===== src/rtl/ex_flag_cond_stage.sv =====
// ex_flag_cond_stage
// EX-stage back end that sits after the 64-bit ALU adder. It holds the NZCV
// flag register, resolves B.cond / CBZ decisions and registers the result and
// decision into the EX/MEM boundary, with stall and flush handling.
//
// Ports:
//   clk, reset_n         clock, asynchronous active-low reset
//   in_valid / in_ready  EX instruction handshake (in_ready = !stall, comb)
//   op                   00 ALU, 01 ALU set-flags, 10 B.cond, 11 CBZ
//   cond                 B.cond condition field
//   alu_result, alu_*    adder result and N/Z/V/C flags
//   stall, flush         downstream hold / kill of the EX instruction
//   out_valid            EX/MEM entry valid
//   out_result           registered ALU result
//   br_taken             registered branch decision
//   flags_q              NZCV register, packed {N,Z,C,V}
//
// Optional feature (macro BR_STATS_EN): adds br_count and br_taken_count,
// 32-bit wrapping counters of accepted branches and taken branches.
module ex_flag_cond_stage #(
   parameter int unsigned DATA_W = 64,
   parameter int unsigned COND_W = 4
) (
   input  logic              clk,
   input  logic              reset_n,
   input  logic              in_valid,
   output logic              in_ready,
   input  logic [1:0]        op,
   input  logic [COND_W-1:0] cond,
   input  logic [DATA_W-1:0] alu_result,
   input  logic              alu_neg,
   input  logic              alu_zero,
   input  logic              alu_ovf,
   input  logic              alu_cout,
   input  logic              stall,
   input  logic              flush,
   output logic              out_valid,
   output logic [DATA_W-1:0] out_result,
   output logic              br_taken,
   output logic [3:0]        flags_q
`ifdef BR_STATS_EN
   ,
   output logic [31:0]       br_count,
   output logic [31:0]       br_taken_count
`endif
);

   localparam int unsigned FLAG_W = 4;
   localparam int unsigned CNT_W  = 32;

   localparam logic [1:0] OP_ALU  = 2'b00;
   localparam logic [1:0] OP_ALUS = 2'b01;
   localparam logic [1:0] OP_BCC  = 2'b10;
   localparam logic [1:0] OP_CBZ  = 2'b11;

   // A64 condition evaluation against {N,Z,C,V}; NV behaves as AL.
   function automatic logic cond_eval(input logic [COND_W-1:0] c,
                                      input logic [FLAG_W-1:0] f);
      logic n, z, cf, v;
      logic r;
      n  = f[3];
      z  = f[2];
      cf = f[1];
      v  = f[0];
      r  = 1'b1;
      case (c)
         4'b0000: r = z;
         4'b0001: r = ~z;
         4'b0010: r = cf;
         4'b0011: r = ~cf;
         4'b0100: r = n;
         4'b0101: r = ~n;
         4'b0110: r = v;
         4'b0111: r = ~v;
         4'b1000: r = cf & ~z;
         4'b1001: r = ~cf | z;
         4'b1010: r = (n == v);
         4'b1011: r = (n != v);
         4'b1100: r = ~z & (n == v);
         4'b1101: r = z | (n != v);
         default: r = 1'b1;
      endcase
      return r;
   endfunction

   logic              accept_c;
   logic              br_dec_c;
   logic [FLAG_W-1:0] flags_d;

   assign in_ready = ~stall;

   // Next flag value and branch decision for an accepted instruction.
   always_comb begin
      accept_c = in_valid & ~stall & ~flush;
      flags_d  = flags_q;
      br_dec_c = 1'b0;
      if (accept_c) begin
         case (op)
            OP_ALUS: flags_d  = {alu_neg, alu_zero, alu_cout, alu_ovf};
            OP_BCC:  br_dec_c = cond_eval(cond, flags_q);
            OP_CBZ:  br_dec_c = alu_zero;
            OP_ALU:  br_dec_c = 1'b0;
            default: br_dec_c = 1'b0;
         endcase
      end
   end

   // EX/MEM boundary and flag register; flush beats stall beats accept.
   always_ff @(posedge clk or negedge reset_n) begin
      if (!reset_n) begin
         out_valid  <= 1'b0;
         br_taken   <= 1'b0;
         out_result <= '0;
         flags_q    <= '0;
      end else if (flush) begin
         out_valid <= 1'b0;
         br_taken  <= 1'b0;
      end else if (!stall) begin
         out_valid <= in_valid;
         br_taken  <= br_dec_c;
         flags_q   <= flags_d;
         if (in_valid) begin
            out_result <= alu_result;
         end
      end
   end

`ifdef BR_STATS_EN
   logic is_branch_c;
   assign is_branch_c = accept_c & op[1];

   // Branch statistics; natural 32-bit wrap.
   always_ff @(posedge clk or negedge reset_n) begin
      if (!reset_n) begin
         br_count       <= '0;
         br_taken_count <= '0;
      end else if (is_branch_c) begin
         br_count <= br_count + CNT_W'(1);
         if (br_dec_c) begin
            br_taken_count <= br_taken_count + CNT_W'(1);
         end
      end
   end
`endif

endmodule


===== config.mk =====
export PLATFORM = asap7
export DESIGN_NAME = ex_flag_cond_stage
export DESIGN_NICKNAME = d
export VERILOG_FILES = /design/src/rtl/ex_flag_cond_stage.sv
export SDC_FILE = /design/constraint.sdc
export NUM_CORES = 1
export LEC_CHECK = 0
export ABC_AREA = 1
export ABC_CLOCK_PERIOD_IN_PS = 635
export BUFFER_PORTS_ARGS = -buffer_cell BUFx2_ASAP7_75t_R
export CAP_MARGIN = 20
export CORE_ASPECT_RATIO = 1.25
export CORE_MARGIN = 1
export CORE_UTILIZATION = 54
export CORNER = TC
export CTS_CLUSTER_DIAMETER = 50
export DETAILED_ROUTE_END_ITERATION = 10
export PLACE_DENSITY_LB_ADDON = 0.12
export SLEW_MARGIN = 5
export SYNTH_ARGS = -nofsm -noshare
export SYNTH_HDL_FRONTEND = slang
export SYNTH_SLANG_ARGS = --single-unit

===== constraint.sdc =====
# times in ps, capacitances in fF
create_clock -name clk -period 635 [get_ports clk]
set_clock_uncertainty 10 [all_clocks]
set_input_delay 95.25 -clock clk [delete_from_list [all_inputs] [get_ports clk]]
set_output_delay 95.25 -clock clk [all_outputs]
set_load 5 [all_outputs]

# Word level (Yosys, flattened, before mapping)
# Index checks and enable logic that the tools add are counted.
# word_totals
in_bits,79
register_bits,70
output_inout_bits,71
# classes
n_reduce_logical,3
muxes,7
n_eq_ne,19
n_bitwise,12
# op_table
operator,n
$eq 4x4->1 const B,6
$eq 4x3->1 const B,4
$pmux 1 s14,1
$eq 4x2->1 const B,2
$not 1->1,6
$mux 1,5
$and 1x1->1,4
$eq 2x2->1 const B,2
$eq 4x1->1 const B,1
$logic_not 4->1,1
$reduce_and 4->1,1
$reduce_and 3->1,1
$eq 2x1->1 const B,1
$ne 2x1->1 const B,1
$or 1x1->1,2
$pmux 1 s2,1
$eq 1x1->1,1
$ne 1x1->1,1

# Depth between registers and ports, before layout
# Gate-level depths: netlist of run 1.
# depth
ltp_word,7
mapped_depth,8
depth_no_buf,8

# Least setup slack after synthesis of run 1
# Ideal clock, no wire load.
# synth_path
path_kind,input-to-reg
from,input stall
to,register br_taken
slack_ps,377.5
t_arrival_ps,225.2
t_required_ps,602.7
path_stages,7
path_cell_list,INVx3 > AND3x4 > BUFx6f > BUFx12f > OA211x2 > OAI21x1 > NAND2x1
# synth_between
elab_chain_len,6
word_cells_on_any_way,7
cone_classes,1 x eq/ne; 3 x mux; 3 x bitwise
# synth_rtl
element,line,text
from (decl),35,"input logic stall,"
$not 1->1 (no line),n/a,
$and 1x1->1 (2 in series),94,accept_c = in_valid & ~stall & ~flush;
$mux 1,97,if (accept_c) begin
$mux 1,118,end else if (!stall) begin
$mux 1,115,end else if (flush) begin
to (signal assigned),120,br_taken <= br_dec_c;
to (decl),39,"output logic br_taken,"
# Parallel ways exist; a longest one is shown, timed or not. The select of a mux whose other input is x is not followed.
# A chain may end at the register's enable or synchronous reset.

# Worst setup path in the final report of run 1
# layout_path
from,input flush
to,register out_result[17]
# layout_between
elab_chain_len,2
# layout_rtl
element,line,text
from (decl),36,"input logic flush,"
$not 1->1 (no line),n/a,
$reduce_and 3->1 (no line),n/a,
to (signal assigned),123,out_result <= alu_result;
to (decl),38,"output logic [DATA_W-1:0] out_result,"
# Every way passes these cells.

==> results of run 1 <==
## sequential cells by signal, indices dropped and copies added, names as in the netlist
register	cells
flags_q	4
br_taken	1
out_result	64
out_valid	1
## report_power, final
group | total (W) | internal, W | switching, W
Clock | 0.0000790 | 0.0000380 | 0.0000410
Sequential | 0.000153 | 0.000135 | 0.0000180
Combinational | 0.000138 | 0.0000566 | 0.0000817
Total | 0.000370 | 0.000229 | 0.000141
## through the flow
stage | util (%) | power (W) | cells | worst slack (ps)
finish | 73.62 | 0.0003699 | 628 | 296.4
floorplan | - | 0.0002534 | 403 | 377.5
CTS | 73.62 | 0.0003716 | 628 | 330.5
detailed placement | 71.92 | 0.0002947 | 614 | 267.8
global placement | 71.92 | 0.0002928 | 614 | 275.7
global route | 73.62 | 0.0003826 | 628 | 307.5
## placed cells by master, fill, tap and decap left out
cell and count:
OA211x2_ASAP7_75t_R 1, AO21x2_ASAP7_75t_R 4, XNOR2x2_ASAP7_75t_R 1, BUFx8_ASAP7_75t_R 3, BUFx2_ASAP7_75t_R 159, INVx2_ASAP7_75t_R 1, AO21x1_ASAP7_75t_R 67, BUFx3_ASAP7_75t_R 1
AND4x1_ASAP7_75t_R 1, DFFASRHQNx1_ASAP7_75t_R 70, BUFx6f_ASAP7_75t_R 1, INVx3_ASAP7_75t_R 1, AND2x2_ASAP7_75t_R 2, OAI21x1_ASAP7_75t_R 6, BUFx10_ASAP7_75t_R 1, INVx1_ASAP7_75t_R 78
NAND2x1_ASAP7_75t_R 8, NOR2x1_ASAP7_75t_R 71, AOI21x1_ASAP7_75t_R 4, AND3x4_ASAP7_75t_R 2, TIEHIx1_ASAP7_75t_R 70
## layout make-up
class	instances	area, sq um	area share [%]
clock buffers	14	1.458	2.306
inverters	80	3.543	5.604
multi-input cells	167	15.31	24.22
flip-flops and latches	70	26.54	41.97
well taps	76	2.216	3.506
tie cells	70	3.062	4.843
repair buffers	151	11.10	17.55
## worst max-delay path, cell delays in order
cell	delay, ps
BUFx2_ASAP7_75t_R	18
INVx1_ASAP7_75t_R	10
AND3x4_ASAP7_75t_R	82
BUFx6f_ASAP7_75t_R	71
NOR2x1_ASAP7_75t_R	20
AO21x1_ASAP7_75t_R	24
## cell families after synthesis
| group | count (synthesis) |
|---|---|
| AND/OR/NAND/NOR | 84 |
| AO/OA/AOI/OAI | 82 |
| XOR/XNOR | 1 |
| flip-flops | 70 |
| other | 1 |
| buffers and inverters | 96 |
## layer usage
| layer | GRT usage (%) | up-vias | wire length [um] |
|---|---|---|---|
| M7 | 0 | - | 0 |
| M6 | 0 | 0 | 0 |
| M5 | 6.287 | 0 | 97 |
| M4 | 3.902 | 88 | 107 |
| M3 | 17.63 | 261 | 441 |
| M2 | 18.94 | 1785 | 316 |
| M1 | - | 1353 | - |
## final timing paths
check,cells past startpoint,endpoint,from
setup / recovery,6,out_result[17]$_DFFE_PN0P_,flush
hold / removal,2,out_result[45]$_DFFE_PN0P_,alu_result[45]
setup reg to reg,8,br_taken$_DFFE_PN0P_,flags_q[0]$_DFFE_PN0P_
hold reg to reg,3,br_taken$_DFFE_PN0P_,br_taken$_DFFE_PN0P_
max in group asynchronous,2,out_result[57]$_DFFE_PN0P_,reset_n
min in group asynchronous,2,out_result[42]$_DFFE_PN0P_,reset_n
==> impl_results.md, run 1 <==
* Startpoint type of the worst setup path: primary input
* Number of maximum-capacitance violations at 0
* Worst hold-check slack at about 37 ps
* Proportion of layout cells with a drive suffix above 1 at 32.07%
* R2r setup slk at 402 ps
* Weighted congestion at the end of routability-driven global placement at a little over 0.5
* Wire length of the first global-routing pass at 1543 um
* Placed Instance Area at approximately 60 sq um
* Post-synth top area cell: DFFASRHQNx1_ASAP7_75t_R
* Post-Route Setup TNS at 0 ps
* Maximum count of clock buffers along a single path at 2
* Via Count at 3487
* Clock latency of the later-clocked register in the worst-skew pair at 62 ps
* Final Max Tran Viols at 0
* Number of buffers inserted by port buffering at 149
* Worst Path Required at 680 ps
* DIE AREA at approximately 130 sq um
* Clk Tree Root Cell: BUFx2_ASAP7_75t_R
* Largest net degree at the start of global routing at 83
* Max IR drop VDD at 0.001716 V
* Mapped cell area at 47.87 sq um
* Post-CTS Repair Setup Buffers at 0
* Routed wire per std cell at 1.532 um
* Setup repair after global routing missed its margin: false
* Vias per cell at 5.553
* Largest fanout of any net on the critical path at 82
* HP Class: primary input to flop
* Global routing usage summed across all routing layers at 9.358%
* Setup violators final at 0
* DRC violation count after routing at 0
* Biggest area contributors in the synthesized netlist: DFFASRHQNx1_ASAP7_75t_R 55%, NOR2x1_ASAP7_75t_R 13%, AO21x1_ASAP7_75t_R 12%
* Pleak at 37.70 nW
* FFs w/ async S/R, synth at 100.0%
* Most frequently used cell type in the post-synthesis netlist: INVx1_ASAP7_75t_R
* Measured slew at the worst slew-check pin at about 240 ps
* CTS tree: done
* Number of iterations in the first detailed-routing pass at 2
* Main combinational cell family by area after synthesis: simple AND/OR/NAND/NOR gates
* Syn_area_per_cell at 0.1433 sq um
* Kind of critical path: primary input to flop
* Initial cell density of the core at 55.74%
* Number of buffers added to fix hold violations after cts at 0
* Adder-cell area share of the yosys netlist at 0%
* Clk sink count at 70
* Vias in the first global route at about 3400
* Yosys Warn Count at 1
* Fin crit share at roughly 53%
* Overall routed net length at 962 um
* Proportion of netlist area held by the largest area contributor at 55.44%
* Share of synthesized area occupied by flip-flops and latches at 55.44%
* Fraction of the mapped netlist area in simple logic gates at 15.87%
* Height of the chip at 12.53 um
* I/O pin cnt at 150
* Detailed Route Iter0 Violations at 89
* H-tree lvl count at 3
* TritonCTS buffer count at 9
* Critical path endpoint category: flop
* Antenna violation net count after detailed routing at 0
* Placeable core region at 85.88 sq um
* Clock transition time at the flip-flop clock pins of the worst setup and hold paths at 32 ps
* XOR/XNOR share of the synthesized area at 0.3351%
* Number of resized instances in the post-cts repair step at 0
* Top flip-flop cell by instance count after synthesis: DFFASRHQNx1_ASAP7_75t_R
* Layout fillers at approximately 480
* Library cells used by synthesis at 20
* Area growth from synthesis to layout at 32.07%
* Synth Instances at approximately 330
* Fmax at 2.953 GHz
* #FFs+latches synth at 70
* Number of diodes at 0
* Nets at 628
* FP Rows at 38
* Final Hold Viols at 0
* Worst slew margin relative to its limit at about a quarter
* Total power per unit cell area at 5851 nW/um^2
* Most common library cells after synthesis: 78 x INVx1_ASAP7_75t_R, 71 x NOR2x1_ASAP7_75t_R, 70 x DFFASRHQNx1_ASAP7_75t_R
* Result of the run: finished clean
* Global route overflow at 0
* Die Wd at 10.42 um
* Minimum period implied by the final worst setup slack at approximately 340 ps
* Detailed placement HPWL at about 760 um
* CP arrival at 384 ps
* Compound-gate portion of the synthesized area at 15.78%
* Post-layout instance area at 63.22 sq um
Power figures use the tool's default switching activity.
==> run 2: changes to the inputs <==
--- a/config.mk
+++ b/config.mk
@@ -6,12 +6,12 @@
 export NUM_CORES = 1
 export LEC_CHECK = 0
 export ABC_AREA = 1
-export ABC_CLOCK_PERIOD_IN_PS = 635
+export ABC_CLOCK_PERIOD_IN_PS = 350
 export BUFFER_PORTS_ARGS = -buffer_cell BUFx2_ASAP7_75t_R
 export CAP_MARGIN = 20
 export CORE_ASPECT_RATIO = 1.25
 export CORE_MARGIN = 1
-export CORE_UTILIZATION = 54
+export CORE_UTILIZATION = 50
 export CORNER = TC
 export CTS_CLUSTER_DIAMETER = 50
 export DETAILED_ROUTE_END_ITERATION = 10
==> constraint.sdc (replaced) <==
# times in ps, capacitances in fF
create_clock -name clk -period 350 [get_ports clk]
set_clock_uncertainty 10 [all_clocks]
set_input_delay 52.5 -clock clk [delete_from_list [all_inputs] [get_ports clk]]
set_output_delay 52.5 -clock clk [all_outputs]
set_load 5 [all_outputs]
==> impl_results.md, run 2 (synthesis results as in run 1) <==
* Result of the run: finished clean
* CTS tree: done
* Regs by FF count: out_result x64, flags_q x4
* Sequential share of power at 39.0% (-2.3 points)
* Combinational group share of total power at 37.2% (-0.2 points)
* Initial cell density of the core at 50.98% (-4.8 points)
* M2 layer usage reported by global route at 18.96% (+0.022 points)
* Total Power Consumption at 0.0007106 W (+92%)
* Kind of cell adding the most delay to the critical path: flip-flops
* H-tree lvl count at 3 (unchanged)
* Crit path largest cell delay at 75 ps (-7 ps)
* Nets at 698 (+11%)
* Startpoint type of the worst setup path: flop
* Total power per unit cell area at 10310 nW/um^2 (+76%)
* Via Count at 3715 (+6.5%)
* Pleak at 43.39 nW (+15%)
* Clock latency of the later-clocked register in the worst-skew pair at 62 ps (about the same)
* Largest net degree at the start of global routing at 71 (-14%)
* Maximum count of clock buffers along a single path at 2 (unchanged)
* Largest fanout of any net on the critical path at 4 (-95%)
* Kind of critical path: flop to output port
* Chain of cells forming the critical path: INVx1 > BUFx2
* Clk Tree Root Cell: BUFx4_ASAP7_75t_R
* Depth of the worst register-to-register path at 8 (unchanged)
* Critical path's slowest cell: DFFASRHQNx1_ASAP7_75t_R
* NetSw at 0.0002641 W (+88%)
* Number of maximum-capacitance violations at 0 (unchanged)
* M3 Track Usage GR at 18.21% (+0.57 points)
* Overall routed net length at 1026 um (+6.7%)
* Critical path endpoint category: output port
* Global routing usage summed across all routing layers at 9.353% (about the same)
* Internal power contribution at 0.0004464 W (+95%)
* Detailed Route Iter0 Violations at 166 (+87%)
* Die Wd at 10.75 um (+3.2%)
* Placeable core region at 93.90 sq um (+9.3%)
* Minimum period implied by the final worst setup slack at 255.9 ps
* Area growth from synthesis to layout at 43.98%
* Leading cell types in the layout, fill and taps excluded: 218 x BUFx2_ASAP7_75t_R, 78 x INVx1_ASAP7_75t_R, 71 x NOR2x1_ASAP7_75t_R
* Worst Path Required at 288 ps (-393 ps)
* Largest register FFs at 64 (unchanged)
* GR peak layer: M2
* Measured slew at the worst slew-check pin at 145.9 ps (-90.99 ps)
* Final Max Tran Viols at 0 (unchanged)
* Switching Fraction at 37.17% (-0.87 points)
* Most common cell after layout, fill and taps aside: BUFx2_ASAP7_75t_R
* Vias in the first global route at 3769 (+10%)
* Buffer and inverter count on the worst path at 2 (-1)
* Antenna violation net count after detailed routing at 0 (unchanged)
* Final Hold Viols at 0 (unchanged)
* Height of the chip at 12.94 um (+3.3%)
* DIE AREA at 139.1 sq um (+6.6%)
* Worst slew margin relative to its limit at 54.41% (+28 points)
* Clk sink count at 70 (unchanged)
* I/O pin cnt at 150 (unchanged)
* Fmax at 3.908 GHz
* CP Depth at 2 (-4)
* Fin crit share at 73.11%
* Number of iterations in the first detailed-routing pass at 3 (+1)
* Setup violators final at 0 (unchanged)
* Max IR drop VDD at 0.004101 V (+140%)
* Post-Route Setup TNS at 0 ps (unchanged)
* Number of buffers inserted by port buffering at 149 (unchanged)
* Vias per cell at 5.284 (-4.8%)
* Weighted congestion at the end of routability-driven global placement at 0.5598 (+8.0%)
* HP Class: primary input to asynchronous set/reset pin
* FP Rows at 40 (+5.3%)
* M4 usage in global routing at 4.390% (+0.49 points)
* TritonCTS buffer count at 9 (unchanged)
* Proportion of layout cells with a drive suffix above 1 at 39.81% (+7.7 points)
* Global route overflow at 0 (unchanged)
* Most flops, register: out_result
* Wire length of the first global-routing pass at 1638 um (+6.2%)
* DRC violation count after routing at 0 (unchanged)
* Setup repair after global routing missed its margin: false
* Number of diodes at 0 (unchanged)
* Clock transition time at the flip-flop clock pins of the worst setup and hold paths at 21 ps (-11 ps)
* Detailed placement HPWL at 732.5 um (-3.0%)
* Number of resized instances in the post-cts repair step at 0 (unchanged)
* CP arrival at 193 ps (-190 ps)
* Routed wire per std cell at 1.459 um (-4.7%)
* Proportion of power drawn by the clock network at 23.7% (+2.3 points)
## run 2: power by group through the flow
stage / Clock, W / Combinational (W) / Sequential (W)
after floorplan: 0 / 0.000181 / 0.000279
after global placement: 0 / 0.000249 / 0.000282
after detailed placement: 0 / 0.000252 / 0.000282
after CTS: 0.000171 / 0.000265 / 0.000277
after global routing: 0.000178 / 0.000277 / 0.000280
final: 0.000169 / 0.000265 / 0.000277
## run 2: metrics by stage
step	instance area [sq um]	cells	setup WS (ps)	hold WS (ps)	utilization (%)
finish	68.92	703	94.12	9.399	73.40
global route	68.92	703	83.37	7.697	73.40
CTS	68.70	700	91.26	1.182	73.17
detailed placement	62.08	619	98.20	62.27	66.12
global placement	62.08	619	102.2	62.27	66.12
floorplan	50.88	403	114.3	21.34	-
## run 2: path summary, 6_finish.rpt
| path | from | endpoint | slack (ps) |
|---|---|---|---|
| setup / recovery | flags_q[2]$_DFFE_PN0P_ | flags_q[2] | 94 |
| hold / removal | reset_n | out_result[43]$_DFFE_PN0P_ | 9 |
| setup reg to reg | flags_q[0]$_DFFE_PN0P_ | br_taken$_DFFE_PN0P_ | 124 |
| hold reg to reg | out_valid$_DFFE_PN0P_ | out_valid$_DFFE_PN0P_ | 62 |
| max in group asynchronous | reset_n | out_result[30]$_DFFE_PN0P_ | 269 |
| min in group clk | flush | br_taken$_DFFE_PN0P_ | 10 |
## run 2: timing repair
action	4_1_cts	5_1_grt
hold buffers	66	3
hold endpoints to repair	66	4
setup buffers	0	0
## run 2: layer usage
metal / vias to the layer above / wire length [um]
M5: 0 / 71
M1: 1494 / -
M3: 243 / 487
M4: 91 / 121
M2: 1887 / 347
M7: - / 0
M6: 0 / 0
## run 2: area by class of cell
| cell class | instances | area, sq um |
|---|---|---|
| sequential | 70 | 26.54 |
| fill | 507 | 24.98 |
| timing repair buffer | 221 | 16.33 |
| multi-input combinational | 167 | 15.31 |
| inverter | 80 | 3.543 |
| tie | 70 | 3.062 |
| tap | 80 | 2.333 |
| clock buffer | 13 | 1.648 |
| clock inverter | 2 | 0.1604 |
## run 2: worst reg2reg max path, stage delays in order (launching register included)
cell,delay (ps)
DFFASRHQNx1_ASAP7_75t_R,74
INVx1_ASAP7_75t_R,23
NAND2x1_ASAP7_75t_R,13
AOI21x1_ASAP7_75t_R,14
NOR2x1_ASAP7_75t_R,15
AND2x2_ASAP7_75t_R,23
OAI21x1_ASAP7_75t_R,13
OAI21x1_ASAP7_75t_R,12
NAND2x1_ASAP7_75t_R,11
==> run 3: changes to the inputs <==
--- a/config.mk
+++ b/config.mk
@@ -5,8 +5,8 @@
 export SDC_FILE = /design/constraint.sdc
 export NUM_CORES = 1
 export LEC_CHECK = 0
-export ABC_AREA = 1
-export ABC_CLOCK_PERIOD_IN_PS = 350
+export ABC_AREA = 0
+export ABC_CLOCK_PERIOD_IN_PS = 250
 export BUFFER_PORTS_ARGS = -buffer_cell BUFx2_ASAP7_75t_R
 export CAP_MARGIN = 20
 export CORE_ASPECT_RATIO = 1.25
==> constraint.sdc (replaced) <==
# times in ps, capacitances in fF
create_clock -name clk -period 250 [get_ports clk]
set_clock_uncertainty 10 [all_clocks]
set_input_delay 37.5 -clock clk [delete_from_list [all_inputs] [get_ports clk]]
set_output_delay 37.5 -clock clk [all_outputs]
set_load 5 [all_outputs]
==> impl_results.md, run 3 <==
* Routed length on M4 at 104 um (-14%)
* FFs w/ async S/R, synth at 100.0% (unchanged)
* Proportion of layout cells with a drive suffix above 1 at 58.18% (+18 points)
* Overall routed net length at 1141 um (+11%)
* Worst Path Required at 203 ps (-85 ps)
* Total power per unit cell area at 13860 nW/um^2 (+34%)
* Initial cell density of the core at 51.40% (+0.42 points)
* # placed instances at 626 (+1.1%)
* Vias per cell at 5.580 (+5.6%)
* DRC violation count after routing at 0 (unchanged)
* Area growth from synthesis to layout at 46.13%
* Biggest area contributors in the synthesized netlist: DFFASRHQNx1_ASAP7_75t_R 54%, AND2x2_ASAP7_75t_R 12%, AO21x2_ASAP7_75t_R 8.4%
* Global routing usage summed across all routing layers at 9.924% (+0.57 points)
* Result of the run: finished clean
* Reg-to-Reg Start: flags_q[2]$_DFFE_PN0P_
* Number of iterations in the first detailed-routing pass at 3 (unchanged)
* TritonCTS buffer count at 9 (unchanged)
* Most frequently used cell type in the post-synthesis netlist: INVx1_ASAP7_75t_R
* Final Max Tran Viols at 0 (unchanged)
* Mapped cell area at 48.86 sq um (+2.1%)
* Post-synth top area cell: DFFASRHQNx1_ASAP7_75t_R
* Fmax at between 4 and 5 GHz
* Placed Instance Area at 63.77 sq um (+2.7%)
* #FFs+latches synth at 70 (unchanged)
* Clk Tree Root Cell: BUFx4_ASAP7_75t_R
* Placement-stage worst setup slack at 17.35 ps (-80.84 ps)
* Placeable core region at 95.06 sq um (+1.2%)
* Number of maximum-capacitance violations at 0 (unchanged)
* Largest register FFs at 64 (unchanged)
* HP Class: primary input to asynchronous set/reset pin
* DIE AREA at 141.5 sq um (+1.7%)
* Wire length on M3 at 553 um (+14%)
* Library cells used by synthesis at 28 (+40%)
* Crit path largest cell delay at 62 ps (-12 ps)
* Measured slew at the worst slew-check pin at 102.9 ps (-43.03 ps)
* Setup repair after global routing missed its margin: false
* Share of synthesized area occupied by flip-flops and latches at 54.31% (-1.1 points)
* Nets at 710 (+1.7%)
* Yosys Warn Count at 1 (unchanged)
* Clock latency of the later-clocked register in the worst-skew pair at 62 ps (about the same)
* Largest net degree at the start of global routing at 65 (-8.5%)
* I/O pin cnt at 150 (unchanged)
* Pleak at 53.10 nW (+22%)
* Most flops, register: out_result
* Kind of cell adding the most delay to the critical path: buffers and inverters
* Die Wd at 10.84 um (+0.84%)
* Critical path endpoint category: output port
* Detailed placement HPWL at 795.8 um (+8.6%)
* Largest fanout of any net on the critical path at 4 (unchanged)
* Max IR drop VDD at 0.005083 V (+24%)
* Synth Instances at 336 (+0.60%)
* Syn_area_per_cell at 0.1454 sq um (+1.5%)
* Fin crit share at between 90 and 100%
* Minimum period implied by the final worst setup slack at 237.1 ps
* Proportion of netlist area held by the largest area contributor at 54.31% (-1.1 points)
* Wire length of the first global-routing pass at 1783 um (+8.9%)
* Timing startpoint of the critical path: flags_q[3]$_DFFE_PN0P_
* CP Depth at 3 (+1)
* Number of resized instances in the post-cts repair step at 0 (unchanged)
* Number of diodes at 0 (unchanged)
* FP Rows at 40 (unchanged)
* Number of buffers inserted by port buffering at 149 (unchanged)
* Post-Route Setup TNS at 0 ps (unchanged)
* Most common library cells after synthesis: 77 x INVx1_ASAP7_75t_R, 70 x DFFASRHQNx1_ASAP7_75t_R, 67 x AND2x2_ASAP7_75t_R
* Routed wire per std cell at 1.594 um (+9.2%)
* Startpoint type of the worst setup path: flop
* Vias in the first global route at 3832 (+1.7%)
* Wl on M2 at 393 um (+13%)
* Setup slack of the critical path after layout at 12.88 ps (-81.24 ps)
* Detailed Route Iter0 Violations at 138 (-17%)
* Regs by FF count: out_result x64, flags_q x4
* CTS tree: done
* Clock transition time at the flip-flop clock pins of the worst setup and hold paths at 23 ps (+2 ps)
* Maximum count of clock buffers along a single path at 2 (unchanged)
* Height of the chip at 13.05 um (+0.87%)
* Depth of the worst register-to-register path at 6 (-2)
* Post-layout instance area at 71.40 sq um (+3.6%)
* Setup violators final at 0 (unchanged)
* Global route overflow at 0 (unchanged)
* Clk sink count at 70 (unchanged)
* Critical path's slowest cell: DFFASRHQNx1_ASAP7_75t_R
* Via Count at 3995 (+7.5%)
* Final Hold Viols at 0 (unchanged)
* Chain of cells forming the critical path: BUFx3 > INVx1 > BUFx2
* Buffer and inverter count on the worst path at 3 (+1)
* Worst slew margin relative to its limit at 67.86% (+13 points)
* Worst hold-check slack at 0.5308 ps (-8.868 ps)
* Weighted congestion at the end of routability-driven global placement at 0.5582 (-0.29%)
* Top flip-flop cell by instance count after synthesis: DFFASRHQNx1_ASAP7_75t_R
* Cell Count, Final, Fillers Out at 716 (+1.8%)
* Antenna violation net count after detailed routing at 0 (unchanged)
* Most common cell after layout, fill and taps aside: BUFx2_ASAP7_75t_R
* Leading cell types in the layout, fill and taps excluded: 221 x BUFx2_ASAP7_75t_R, 77 x INVx1_ASAP7_75t_R, 70 x DFFASRHQNx1_ASAP7_75t_R, 70 x TIEHIx1_ASAP7_75t_R, 67 x AND2x2_ASAP7_75t_R
* H-tree lvl count at 3 (unchanged)
* CP arrival at 190 ps (-4 ps)
* Kind of critical path: flop to output port
## run 3: kinds of logic after synthesis
group / after synthesis / synth area share, %
flip-flops: 70 / 54.31
AO/OA/AOI/OAI: 82 / 17.04
buffers and inverters: 93 / 11.46
XOR/XNOR: 2 / 0.6864
other: 1 / 0.08953
AND/OR/NAND/NOR: 88 / 16.41
## run 3: layout make-up
type	instances	area, sq um
tap	80	2.333
fill	481	23.66
timing repair buffer	230	17.15
sequential	70	26.54
clock buffer	16	2.187
tie	70	3.062
multi-input combinational	172	16.68
inverter	78	3.455
## run 3: worst min-delay path: cells and delay by family
family	cells	cell delay [ps]
buffers and inverters	3	66
## run 3: per-stage QoR
stage / power [W] / util [%]
after floorplan: 0.0005917 / -
after global placement: 0.0006936 / 67.09
after detailed placement: 0.0006958 / 67.09
after CTS: 0.0009821 / 72.91
after global routing: 0.001021 / 75.11
final: 0.0009898 / 75.11
## run 3: where the power goes
group	internal [W]	switching (W)
clock network	0.000165	0.000112
registers	0.000332	0.0000185
logic	0.000154	0.000208
total	0.000651	0.000339
## run 3: timing repair
item                       4_1_cts  5_1_grt
setup endpoints to repair        0        2
hold endpoints to repair        66       25
hold buffers                    46       25
setup buffers                    0        3
## run 3: final timing paths
check	endpoint	slack [ps]
min reg2reg	out_result[14]$_DFFE_PN0P_	60
max reg2reg	br_taken$_DFFE_PN0P_	17
max in group asynchronous	br_taken$_DFFE_PN0P_	179
max	flags_q[3]	13
min	out_result[18]$_DFFE_PN0P_	0.5
min in group clk	out_result[56]$_DFFE_PN0P_	2
## run 3: metal layers
layer | global-route usage (%) | vias up | share of wire [%]
M2 | 20.79 | 2092 | 34
M5 | 5.219 | 2 | 7.8
M7 | 0 | - | 0
M3 | 19.96 | 263 | 48
M4 | 3.008 | 100 | 9.1
M1 | - | 1538 | -
M6 | 0 | 0 | 0
